--- src/rtl/tdo_capture.sv ---
// TDO capture: packs tdo_valid bits LSB-first into J_D_WIDTH-bit RAM words; write issues one clk after the filling bit, done one clk later.
// No backpressure (1 bit/clk accepted); optional captured_bits port under `TDO_CAPTURE_COUNT_EN.
module tdo_capture #(
   parameter int J_D_WIDTH = 8,
   parameter int J_A_WIDTH = 12
) (
   input  logic                 clk,
   input  logic                 reset,
   input  logic                 capture_start,
   input  logic                 capture_abort,
   input  logic [J_A_WIDTH+2:0] capture_bits,
   input  logic                 tdo,
   input  logic                 tdo_valid,
   output logic [J_A_WIDTH-1:0] vector_2_addr,
   output logic                 vector_2_we,
   output logic [J_D_WIDTH-1:0] vector_2_wr_data,
`ifdef TDO_CAPTURE_COUNT_EN
   output logic [J_A_WIDTH+2:0] captured_bits,
`endif
   output logic                 busy,
   output logic                 done
);

   localparam int CW = J_A_WIDTH + 3;
   localparam int PW = (J_D_WIDTH > 1) ? $clog2(J_D_WIDTH) : 1;
   localparam logic [PW-1:0] POS_LAST = PW'(J_D_WIDTH - 1);

   typedef enum logic [1:0] {
      IDLE    = 2'd0,
      CAPTURE = 2'd1,
      FLUSH   = 2'd2,
      DONE    = 2'd3
   } state_t;

   state_t               state_q;
   logic [CW-1:0]        rem_q;
   logic [PW-1:0]        pos_q;
   logic [J_D_WIDTH-1:0] shreg_q;
   logic [J_A_WIDTH-1:0] addr_q;
   logic                 we_q;
   logic [J_D_WIDTH-1:0] wdata_q;
   logic                 busy_q;
   logic                 done_q;

   logic [J_D_WIDTH-1:0] word_d;
   logic                 bit_acc;
   logic                 last_bit;
   logic                 word_full;

   always_comb begin
      word_d        = shreg_q;
      word_d[pos_q] = tdo;
   end

   assign bit_acc   = (state_q == CAPTURE) && tdo_valid;
   assign last_bit  = (rem_q == CW'(1));
   assign word_full = (pos_q == POS_LAST);

   always_ff @(posedge clk) begin
      if (reset) begin
         state_q <= IDLE;
         rem_q   <= '0;
         pos_q   <= '0;
         shreg_q <= '0;
         addr_q  <= '0;
         we_q    <= 1'b0;
         wdata_q <= '0;
         busy_q  <= 1'b0;
         done_q  <= 1'b0;
      end else begin
         we_q   <= 1'b0;
         done_q <= 1'b0;
         // Address advances at the end of each write cycle, so it reads as the write target while we is high.
         if (we_q) begin
            addr_q <= addr_q + J_A_WIDTH'(1);
         end
         if (capture_abort) begin
            state_q <= IDLE;
            busy_q  <= 1'b0;
         end else begin
            case (state_q)
               IDLE: begin
                  if (capture_start) begin
                     rem_q   <= capture_bits;
                     pos_q   <= '0;
                     shreg_q <= '0;
                     addr_q  <= '0;
                     if (capture_bits == '0) begin
                        state_q <= DONE;
                     end else begin
                        state_q <= CAPTURE;
                        busy_q  <= 1'b1;
                     end
                  end
               end
               CAPTURE: begin
                  if (bit_acc) begin
                     rem_q <= rem_q - CW'(1);
                     if (word_full || last_bit) begin
                        we_q    <= 1'b1;
                        wdata_q <= word_d;
                        shreg_q <= '0;
                        pos_q   <= '0;
                     end else begin
                        shreg_q <= word_d;
                        pos_q   <= pos_q + PW'(1);
                     end
                     if (last_bit) begin
                        state_q <= FLUSH;
                     end
                  end
               end
               FLUSH: begin
                  state_q <= DONE;
                  busy_q  <= 1'b0;
                  done_q  <= 1'b1;
               end
               DONE: begin
                  // A zero-length capture reaches DONE without the pulse FLUSH issues, so raise it here instead.
                  state_q <= IDLE;
                  done_q  <= !done_q;
               end
               default: state_q <= IDLE;
            endcase
         end
      end
   end

`ifdef TDO_CAPTURE_COUNT_EN
   logic [CW-1:0] cnt_q;

   always_ff @(posedge clk) begin
      if (reset) begin
         cnt_q <= '0;
      end else if (!capture_abort) begin
         if ((state_q == IDLE) && capture_start) begin
            cnt_q <= '0;
         end else if (bit_acc) begin
            cnt_q <= cnt_q + CW'(1);
         end
      end
   end

   assign captured_bits = cnt_q;
`endif

   assign vector_2_addr    = addr_q;
   assign vector_2_we      = we_q;
   assign vector_2_wr_data = wdata_q;
   assign busy             = busy_q;
   assign done             = done_q;

endmodule

--- config.mk ---
export PLATFORM = asap7
export DESIGN_NAME = tdo_capture
export DESIGN_NICKNAME = d
export VERILOG_FILES = /design/src/rtl/tdo_capture.sv
export SDC_FILE = /design/constraint.sdc
export NUM_CORES = 1
export LEC_CHECK = 0
export BUFFER_PORTS_ARGS = -buffer_cell BUFx2_ASAP7_75t_R
export CORE_UTILIZATION = 50
export CORNER = TC
export CTS_BUF_LIST = BUFx16f_ASAP7_75t_R
export CTS_CLUSTER_SIZE = 16
export DETAILED_ROUTE_END_ITERATION = 7
export PLACE_DENSITY = 0.79
export SYNTH_ARGS = -nofsm -noshare
export SYNTH_HDL_FRONTEND = slang
export SYNTH_SLANG_ARGS = --single-unit
--- constraint.sdc ---
# times in ps, capacitances in fF
create_clock -name clk -period 660 [get_ports clk]
set_clock_uncertainty 20 [all_clocks]
set_input_delay 165 -clock clk [delete_from_list [all_inputs] [get_ports clk]]
set_output_delay 165 -clock clk [all_outputs]
set_load 2 [all_outputs]
=== Yosys cells after proc, flatten, opt, wreduce, memory -nomap -nowiden ===
Cells that the tools add are included.

* $add $sub $neg: 3
* Bitwise gates (word level): 3
* $lt $le $gt $ge: 2
* Multiplexer cells: 28
* Equal/unequal tests: 9
* Reduce and logical (&&, ||, !) cells: 14

{| class="wikitable"
|+ Operators with widths
! kind !! number
|-
| $mux W12 || 4
|-
| $mux W15 || 2
|-
| $pmux W15 S2 || 1
|-
| $mux W8 || 3
|-
| $pmux W8 S2 || 1
|-
| $eq A15 B1 Y1 const B || 1
|-
| $logic_not A15 Y1 || 1
|-
| $sub A15 B1 Y15 const B || 1
|-
| $add A12 B1 Y12 const B || 1
|-
| $mux W3 || 3
|-
| $bwmux W8 || 1
|-
| $mux W2 || 4
|-
| $ne A2 B2 Y1 const B || 4
|-
| $pmux W2 S4 || 1
|-
| $reduce_and A4 Y1 || 2
|-
| $pmux W3 S2 || 1
|-
| $reduce_and A3 Y1 || 2
|-
| $eq A2 B2 Y1 const B || 2
|-
| $lt A3 B4 Y1 const B || 1
|-
| $mux W1 || 4
|-
| $pmux W1 S2 || 2
|-
| $reduce_bool A2 Y1 || 2
|-
| $reduce_or A4 Y1 || 1
|-
| $add A3 B1 Y3 const B || 1
|-
| other kinds (10) || 13
|}

* Word-level logic and storage cells: 68
* Flip-flop bits (word level): 51

=== Longest topological paths before layout ===
Gate-level depths: netlist of run 1.

* Depth after elaboration: 8
* Gate-level depth with buffers: 7
* Gate-level depth less buffers: 5

=== Worst setup path after synthesis of run 1 ===
Ideal clock, no wire load.

* Kind: input to register
* From: in capture_start
* To: reg addr_q[6], in the netlist vector_2_addr[6]
* Setup time: 20.4 ps
* Data arrival time: 345.0 ps
* Buffers on the path: 2
* Stages on the path: 7
* Slack: 274.6 ps
* Data required time: 619.6 ps
* Path through: AND2x2 > AO21x1 > BUFx2 > NAND2x1 > OA21x2 > BUFx2 > AND3x1

* Word-level cells in the longest chain between the ends: 3

{| class="wikitable"
|+ Ends and longest elaborated chain
! element !! line !! text
|-
| start, declared || 9 || <nowiki>input logic capture_start,</nowiki>
|-
| $mux W12 || 83 || <nowiki>if (capture_start) begin</nowiki>
|-
| $mux W12 || 81 || <nowiki>case (state_q)</nowiki>
|-
| $mux W12 || 77 || <nowiki>if (capture_abort) begin</nowiki>
|-
| end signal, assigned || 75 || <nowiki>addr_q <= addr_q + J_A_WIDTH'(1);</nowiki>
|-
| end, declared || 39 || <nowiki>logic [J_A_WIDTH-1:0] addr_q;</nowiki>
|}

No other way between the ends.
A chain may end at the register's enable or synchronous reset.

=== Final worst setup path of run 1 ===
Ends and elaborated chain as after synthesis.

==> metrics.yaml, run 1 <==
status: "complete, no violations"
grt_max_degree: 25
insertedDiodeCount: 0
maxCapViolations: 0
tightest_slew_ps: 182
cp-start-kind: "input port"
synth-adder-area-share_pct: 0
remaining_drc_errors: 0
relSlewSlack_pct: 43.1
first_pass_iters: 4
use_m2_pct: 18.0
cp.arrival_ps: 402
critical_path_class: "in2reg"
cp.required_ps: 667
syn-instance-count: 324
max_stage_delay_ps: 66
yosys.area_share.simple_pct: 28.5
vias_per_cell: 6.87
ant_nets: 0
core_um2: 76.5
syn_area_per_cell_um2: 0.122
gp_congestion: 0.553
clk_latency_ps: 42
fin_nets: 380
h-tree-depth: 2
wire_per_inst_um: 1.73
grt_first_pass_wirelength_mm: 1.21
path_max_fanout: 15
rsz0062_at_grt: "no"
die_w_um: 10.9
finalHoldViolCount: 0
syn_area_um2: 39.6
final.min_clock_period_ps: 395
netlist.area_leader.share_pct: 37.6
ys_seq_elements: 51
finalInstanceArea_um2: 45.6
grt_pass1_vias: 2710
floorplan.die_area_um2: 119
ir_worst_vdd_mv: 2.03
cts_hold_buf: 0
seq_area_frac_synth_pct: 37.6
die_height_um: 10.9
pin_count: 44
clk_pin_slew_ps: 15
grtUsageTotal_pct: 7.56
io_buffers: 43
drt_iter0_drc: 97
grtUsagem4_pct: 2.24
cp_num_buf_inv: 1
synth_comb_area_leader: "simple AND/OR/NAND/NOR gates"
cts_buffers: 5
gr-total-overflow: 0
crit_chain: "BUFx2 > AND2x2 > AO21x1 > NAND2x1 > OA21x2 > AND3x1"
syn2layout_area_growth_pct: 15.3
syn_nets: 345
ys.warnings.count: 1
power.leakage_uw: 0.0423
drive_above_1_share_pct: 31.7
worstSetupEndpointType: "register"
postCtsSetupBuffers: 0
clkSinkCount: 51
ctsResizeCount: 0
cts_tree: "done"
synth_cell_type_count: 29
hpwl_um: 538
synth_xor_area_share_pct: 2.06
crit_path_top_delay_cell: "NAND2x1"
fill_cells: 399
grt_use_m3_pct: 14.3
finalMaxSlewViolations: 0
synth_top_area_cell: "DFFHQNx1"
placed_area_um2: 43.5
setup-tns-final_ps: 0
rows: 32
hold_path.class: "reg2reg"
post-route-period-util_pct: 59.8
wirelength_um: 734
cp_top_family: "simple AND/OR/NAND/NOR gates"
synth_area_leaders: "DFFHQNx1 (38%), OA211x2 (5.3%), INVx1 (5.0%)"
vias: 2912
synth_compound_area_share_pct: 23.9
grt.busiest_layer: "M2"
fmax_mhz: 2530
root_buffer: "BUFx16f"
pwr_density_cell_mw_per_mm2: 4830
clockBufferDepth: 2
start_util_pct: 51.7
setup_viol: 0
-- layout by cell type (no fill, tap or decap), drive strengths merged, types with 8 or more instances in the layout --
cell,count
DFFHQN,51
OR3,11
BUF,49
NOR2,18
AO32,11
INV,47
OAI21,8
OA211,18
OA21,15
AND3,21
NAND2,19
AO21,21
AND4,16
AND2,22
-- logic make-up (layout without fill, tap and decap cells) --
group                  Yosys count  after routing
AND/OR/NAND/NOR                122            122
AO/OA/AOI/OAI                   85             85
buffers and inverters           61             97
flip-flops                      51             51
XOR/XNOR                         5              5
-- path summary, 6_finish.rpt --
kind / from / end / slack, ps / depth (start not counted)
worst max-delay path: capture_start / vector_2_addr[6] / 265 / 6
worst min-delay path: shreg_q[5] / shreg_q[5] / 48 / 2
worst max register to register: state_q[0] / shreg_q[7] / 289 / 5
worst min register to register: shreg_q[5] / shreg_q[5] / 48 / 2
-- layout make-up --
class,count,area (µm²),area share [%]
Clock buffer,5,1.60,3.52
Inverter,45,1.97,4.31
Sequential cell,51,14.9,32.6
Timing Repair Buffer,44,3.22,7.06
Clock inverter,3,0.554,1.21
Multi-Input combinational cell,212,21.5,47.2
Tap cell,64,1.87,4.09
-- layer usage --
metal	wire (µm)	vias up	share of wire [%]
M6	0	0	0
M4	65	25	8.9
M5	21	0	2.9
M1	-	1210	-
M3	351	145	48
M7	0	-	0
M2	296	1532	40
-- through the flow --
step	instances	util, %	total power (µW)	worst slack (ps)	hold WS (ps)
4_1_cts	424	59.6	221	270	47.7
2_1_floorplan	324	-	123	275	45.0
3_5_place_dp	416	56.8	128	222	47.6
6_report	424	59.6	220	265	47.7
3_3_place_gp	416	56.8	127	226	46.9
5_1_grt	424	59.6	225	259	49.1
-- flip-flops by register name (all words and copies together), names as in the netlist --
| name | cells |
|---|---|
| rem_q | 15 |
| done | 1 |
| state_q | 2 |
| busy | 1 |
| pos_q | 3 |
| vector_2_wr_data | 8 |
| vector_2_we | 1 |
| vector_2_addr | 12 |
| shreg_q | 8 |
-- report_power, final --
| part | switching (µW) | internal, µW |
|---|---|---|
| logic | 14.9 | 12.3 |
| registers | 2.89 | 95.2 |
| clock network | 38.9 | 55.9 |
| total | 56.7 | 163 |
-- synth_stat cells (all sizes together) --
master   n
AND2    22
AND3    21
AND4    16
AND5     4
AO21    21
AO32    11
AOI21    5
AOI211   2
AOI22    1
AOI221   2
BUF     16
DFFHQN  51
INV     45
NAND2   19
NOR2    18
OA21    15
OA211   18
OA22     1
OAI21    8
OAI22    1
OR2      2
OR3     11
OR4      6
OR5      3
XNOR2    4
XOR2     1
-- worst min-delay path, cell delays in order (launching register included) --
cell and delay [ps]:
DFFHQNx1 48, INVx1 10, AO32x1 23
Power figures use the tool's default switching activity.
==> run 2, diff against run 1 <==
--- a/config.mk
+++ b/config.mk
@@ -5,13 +5,14 @@
 export SDC_FILE = /design/constraint.sdc
 export NUM_CORES = 1
 export LEC_CHECK = 0
+export ABC_AREA = 1
 export BUFFER_PORTS_ARGS = -buffer_cell BUFx2_ASAP7_75t_R
 export CORE_UTILIZATION = 50
 export CORNER = TC
 export CTS_BUF_LIST = BUFx16f_ASAP7_75t_R
 export CTS_CLUSTER_SIZE = 16
 export DETAILED_ROUTE_END_ITERATION = 7
-export PLACE_DENSITY = 0.79
+export PLACE_DENSITY = 0.78
 export SYNTH_ARGS = -nofsm -noshare
 export SYNTH_HDL_FRONTEND = slang
 export SYNTH_SLANG_ARGS = --single-unit
==> constraint.sdc (replaced) <==
# times in ps, capacitances in fF
create_clock -name clk -period 380 [get_ports clk]
set_clock_uncertainty 20 [all_clocks]
set_input_delay 95 -clock clk [delete_from_list [all_inputs] [get_ports clk]]
set_output_delay 95 -clock clk [all_outputs]
set_load 2 [all_outputs]
==> metrics.yaml, run 2 <==
rsz0062_at_grt: "no"
core_um2: 86.8  # +13%
ant_nets: 0  # unchanged
routed-wl-m4_um: 57  # -12%
ys.warnings.count: 1  # unchanged
postCtsSetupBuffers: 0  # unchanged
status: "complete, no violations"
tightest_slew_ps: 80.2  # -102 ps
clkSinkCount: 51  # unchanged
drt-m2-wl_um: 282  # -4.7%
grt_max_degree: 26  # +4.0%
grtUsageTotal_pct: 6.87  # -0.69 points
pin_count: 44  # unchanged
cp.arrival_ps: 319  # -83 ps
mostFrequentLayoutCells: "DFFHQNx1 (51), NAND2x1 (46), INVx1 (45)"
drive_above_1_share_pct: 28.4  # -3.2 points
ys_top_cells_by_count: "DFFHQNx1 (51), NAND2x1 (46), INVx1 (45)"
start_util_pct: 52.1  # +0.35 points
gp_congestion: 0.520  # -6.0%
finalMaxSlewViolations: 0  # unchanged
final.min_clock_period_ps: 314
fmax_mhz: 3180
critical_path_class: "reg2reg"
synth_area_leaders: "DFFHQNx1 (33%), NAND2x1 (8.9%), NOR2x1 (8.5%)"
syn-instance-count: 371  # +15%
finalInstanceArea_um2: 51.0  # +12%
io_buffers: 43  # unchanged
clk_latency_ps: 41  # about the same
finalHoldViolCount: 0  # unchanged
wire_per_inst_um: 1.52  # -12%
power.leakage_uw: 0.0443  # +4.8%
cp-start-kind: "register"
grt_pass1_vias: 2937  # +8.4%
clk_pin_slew_ps: 13  # -2 ps
cp.required_ps: 385  # -282 ps
syn_area_um2: 45.2  # +14%
cts_hold_buf: 0  # unchanged
maxCapViolations: 0  # unchanged
ys.flop_type: "DFFHQNx1"
worstSetupEndpointType: "register"
remaining_drc_errors: 0  # unchanged
insertedDiodeCount: 0  # unchanged
cts_tree: "done"
seq_area_frac_synth_pct: 32.9  # -4.7 points
syn_area_per_cell_um2: 0.122  # -0.31%
netlist.area_leader.share_pct: 32.9  # -4.7 points
hold_path.class: "reg2reg"
vias: 3033  # +4.2%
ys_seq_elements: 51  # unchanged
ctsResizeCount: 0  # unchanged
die_w_um: 11.5  # +5.6%
rows: 34  # +6.3%
syn_nets: 392  # +14%
die_height_um: 11.5  # +5.6%
grt_first_pass_wirelength_mm: 1.24  # +2.2%
h-tree-depth: 2  # unchanged
relSlewSlack_pct: 74.9  # +32 points
gr-total-overflow: 0  # unchanged
wl_m3_um: 371  # +5.7%
synth_top_area_cell: "DFFHQNx1"
largest_register_ffs: 15  # unchanged
layout_commonest_cell: "DFFHQNx1"
fin_total_pwr_uw: 407  # +85%
setup_viol: 0  # unchanged
pwr_density_cell_mw_per_mm2: 7990  # +65%
root_buffer: "BUFx16f"
syn2layout_area_growth_pct: 12.9
synth_most_common_cell: "DFFHQNx1"
final_cells: 483  # +14%
dpl.cell_count: 475  # +14%
setup-tns-final_ps: 0  # unchanged
path_max_fanout: 25  # +10
post-route-period-util_pct: 82.6
vias_per_cell: 6.28  # -8.6%
ir_worst_vdd_mv: 3.39  # +67%
cts_buffers: 5  # unchanged
hpwl_um: 560  # +4.2%
clockBufferDepth: 2  # unchanged
drt_iter0_drc: 40  # -59%
synth_cell_type_count: 33  # +14%
async_flop_share_pct: 0  # unchanged
wirelength_um: 736  # +0.27%
largest-register: "rem_q"
first_pass_iters: 2  # -2
floorplan.die_area_um2: 132  # +11%
fin_nets: 435  # +14%
placed_area_um2: 49.1  # +13%
==> run 2: cell count changes after synthesis, sizes merged, moves of 8 or more <==
cell,change
NOR2,+31
NAND2,+31
INV,+8
AOI21,+10
AND4,-16
OA211,-16
AO32,-11
OAI21,+18
AOI211,+8
==> run 2: power by group <==
group | internal, µW | switching (µW)
registers | 168 | 6.50
clock network | 94.9 | 64.6
logic | 29.3 | 43.7
==> run 2: final timing paths <==
| check | from | end | slack (ps) | cells after the start |
|---|---|---|---|---|
| min reg2reg | shreg_q[7] | shreg_q[7] | 36 | 1 |
| max reg2reg | state_q[0] | shreg_q[6] | 66 | 7 |
| max | state_q[0] | shreg_q[6] | 66 | 7 |
| min | shreg_q[7] | shreg_q[7] | 36 | 1 |
==> run 2: area by class of cell <==
type	count	area (µm²)
fillers	483	35.8
well taps	68	1.98
clock buffers	5	1.60
inverters	53	2.62
repair buffers	48	3.57
multi-input cells	255	26.1
clock inverters	3	0.248
flip-flops and latches	51	14.9
==> run 2: cells by family after synthesis <==
kind of cell / after synthesis / synth area share [%]
simple gates: 154 / 32.2
compound gates: 97 / 24.1
buf+inv: 65 / 9.30
flops: 51 / 32.9
xor+xnor: 4 / 1.45
==> run 2: routing by layer <==
layer  global-route usage, %  share of wire [%]
M7                         0                  0
M5                      1.92                3.3
M2                      14.5                 38
M3                      14.7                 50
M6                         0                  0
M4                      2.18                7.7
==> run 2: worst max-delay path: stages (launching register included) <==
cell and delay, ps:
DFFHQNx1 74, INVx1 25, AOI21x1 23, NOR2x2 42
INVx5 39, NAND2x1 29, OAI21x1 17, AOI211x1 17
==> run 2: metrics by stage <==
stage | setup WS, ps | util [%] | hold slack, ps
floorplan | 97.7 | - | 34.8
global placement | 35.4 | 56.6 | 36.1
CTS | 69.5 | 58.8 | 36.6
global route | 57.7 | 58.8 | 40.2
detailed placement | 33.6 | 56.6 | 36.4
finish | 66.0 | 58.8 | 36.0
==> run 3, diff against run 2 <==
--- a/config.mk
+++ b/config.mk
@@ -12,7 +12,7 @@
 export CTS_BUF_LIST = BUFx16f_ASAP7_75t_R
 export CTS_CLUSTER_SIZE = 16
 export DETAILED_ROUTE_END_ITERATION = 7
-export PLACE_DENSITY = 0.78
+export PLACE_DENSITY = 0.81
 export SYNTH_ARGS = -nofsm -noshare
 export SYNTH_HDL_FRONTEND = slang
 export SYNTH_SLANG_ARGS = --single-unit
==> constraint.sdc (replaced) <==
# times in ps, capacitances in fF
create_clock -name clk -period 280 [get_ports clk]
set_clock_uncertainty 20 [all_clocks]
set_input_delay 70 -clock clk [delete_from_list [all_inputs] [get_ports clk]]
set_output_delay 70 -clock clk [all_outputs]
set_load 2 [all_outputs]
==> metrics.yaml, run 3 (synthesis gave the netlist of run 2 again) <==
setup_viol: 0  # unchanged
layout_commonest_cell: "DFFHQNx1"
p_seq_share_pct: 41.5  # -1.4 points
swShare_pct: 28.0  # -0.23 points
clkSinkCount: 51  # unchanged
cts_tree: "done"
largest_register_ffs: 15  # unchanged
path_max_fanout: 5  # -80%
vias: 3196  # +5.4%
hpwl_um: 617  # +10%
rows: 34  # unchanged
p_int_uw: 408  # +39%
cts_buffers: 5  # unchanged
rr_worst_depth: 8  # +1
floorplan.die_area_um2: 132  # unchanged
fmax_mhz: 3780  # +19%
wire_per_inst_um: 1.50  # -1.3%
grtUsageTotal_pct: 7.53  # +0.65 points
gp_congestion: 0.523  # +0.52%
fin_nets: 474  # +9.0%
gr-total-overflow: 0  # unchanged
worstSetupEndpointType: "register"
power.leakage_uw: 0.0511  # +15%
start_util_pct: 52.1  # unchanged
finalMaxSlewViolations: 0  # unchanged
clkPwrFrac_pct: 37.9  # -1.3 points
io_buffers: 43  # unchanged
hold_path.class: "reg2reg"
drive_above_1_share_pct: 34.6  # +6.1 points
grt_pass1_vias: 3165  # +7.8%
status: "complete, no violations"
remaining_drc_errors: 0  # unchanged
maxCapViolations: 0  # unchanged
crit_end: "rem_q[5]"
ir_worst_vdd_mv: 5.06  # +49%
r2r_end: "rem_q[5]"
placed_area_um2: 52.2  # +6.3%
final.min_clock_period_ps: 265  # -49.3 ps
power_switching_uw: 158  # +38%
mostFrequentLayoutCells: "DFFHQNx1 (51), NAND2x1 (46), INVx1 (45)"
first_pass_iters: 3  # +1
relSlewSlack_pct: 75.7  # +0.81 points
cp.required_ps: 289  # -96 ps
root_buffer: "BUFx16f"
post-route-period-util_pct: 94.5  # +12 points
syn2layout_area_growth_pct: 21.1
cp-start-kind: "register"
pin_count: 44  # unchanged
die_w_um: 11.5  # unchanged
critical_path_class: "reg2reg"
cp.arrival_ps: 274  # -45 ps
crit_start: "state_q[0]"
core_um2: 86.8  # unchanged
clk_pin_slew_ps: 13  # about the same
pwr_density_cell_mw_per_mm2: 10400  # +30%
whs_ps: 37.6  # +1.59 ps
rsz0062_at_grt: "no"
timing.rr.start: "state_q[0]"
largest-register: "rem_q"
h-tree-depth: 2  # unchanged
cts_hold_buf: 0  # unchanged
p_comb_share_pct: 20.6  # +2.7 points
die_height_um: 11.5  # unchanged
grt_first_pass_wirelength_mm: 1.36  # +9.6%
r2r_setup_slack_ps: 15  # -51 ps
postCtsSetupBuffers: 0  # unchanged
ant_nets: 0  # unchanged
wirelength_um: 785  # +6.7%
clockBufferDepth: 2  # unchanged
clk_latency_ps: 42  # about the same
grt_max_degree: 20  # -23%
finalInstanceArea_um2: 54.7  # +7.2%
insertedDiodeCount: 0  # unchanged
ctsResizeCount: 0  # unchanged
vias_per_cell: 6.12  # -2.5%
finalHoldViolCount: 0  # unchanged
drt_iter0_drc: 38  # -5.0%
tightest_slew_ps: 77.6  # -2.58 ps
## run 3: cell count changes in the layout (fill, tap and decap cells not counted), sizes merged
cell	before	now
BUF	53	92
## run 3: worst max-delay path, cell delays in order, from the launching register on
cell      delay [ps]
DFFHQNx1          59
INVx1             25
AOI21x1           22
NOR2x2            25
BUFx6f            25
OA21x2            25
INVx1             13
AO21x1            24
NOR2x1            11
## run 3: cell type report
type | instances | area [µm²]
clock buffer | 5 | 1.60
multi-input combinational | 255 | 26.1
inverter | 53 | 2.62
sequential | 51 | 14.9
timing repair buffer | 87 | 7.28
tap | 68 | 1.98
clock inverter | 3 | 0.233
fill | 466 | 32.1
## run 3: power by group through the flow
stage          combinational (µW)  clock [µW]  sequential (µW)
2_1_floorplan                90.7           0              241
3_3_place_gp                  113           0              240
3_5_place_dp                  114           0              241
4_1_cts                       115         216              235
5_1_grt                       122         222              235
6_report                      116         215              235
## run 3: worst min path at each step
stage	startpoint	end	slack (ps)	cells past startpoint
floorplan	shreg_q[7]	shreg_q[7]	35	1
global placement	shreg_q[7]	shreg_q[7]	36	1
detailed placement	shreg_q[7]	shreg_q[7]	37	1
CTS	shreg_q[7]	shreg_q[7]	37	1
global route	shreg_q[7]	shreg_q[7]	40	1
finish	shreg_q[7]	shreg_q[7]	38	1
## run 3: layer usage
| metal | share of wire, % | track usage, % | wire, µm |
|---|---|---|---|
| M7 | 0 | 0 | 0 |
| M6 | 0 | 0 | 0 |
| M5 | 2.9 | 1.92 | 23 |
| M4 | 7.5 | 2.09 | 59 |
| M3 | 52 | 16.5 | 411 |
| M2 | 37 | 15.9 | 290 |
## run 3: per-stage QoR
step	TNS (ps)	std cells	util (%)	setup slack (ps)	total power, µW
finish	0	522	63.0	15.3	566
floorplan	0	371	-	8.47	332
global route	0	522	63.0	4.09	579
CTS	0	515	62.3	5.20	566
global placement	-2.70	507	60.2	-1.88	353
detailed placement	-15.8	507	60.2	-6.73	355
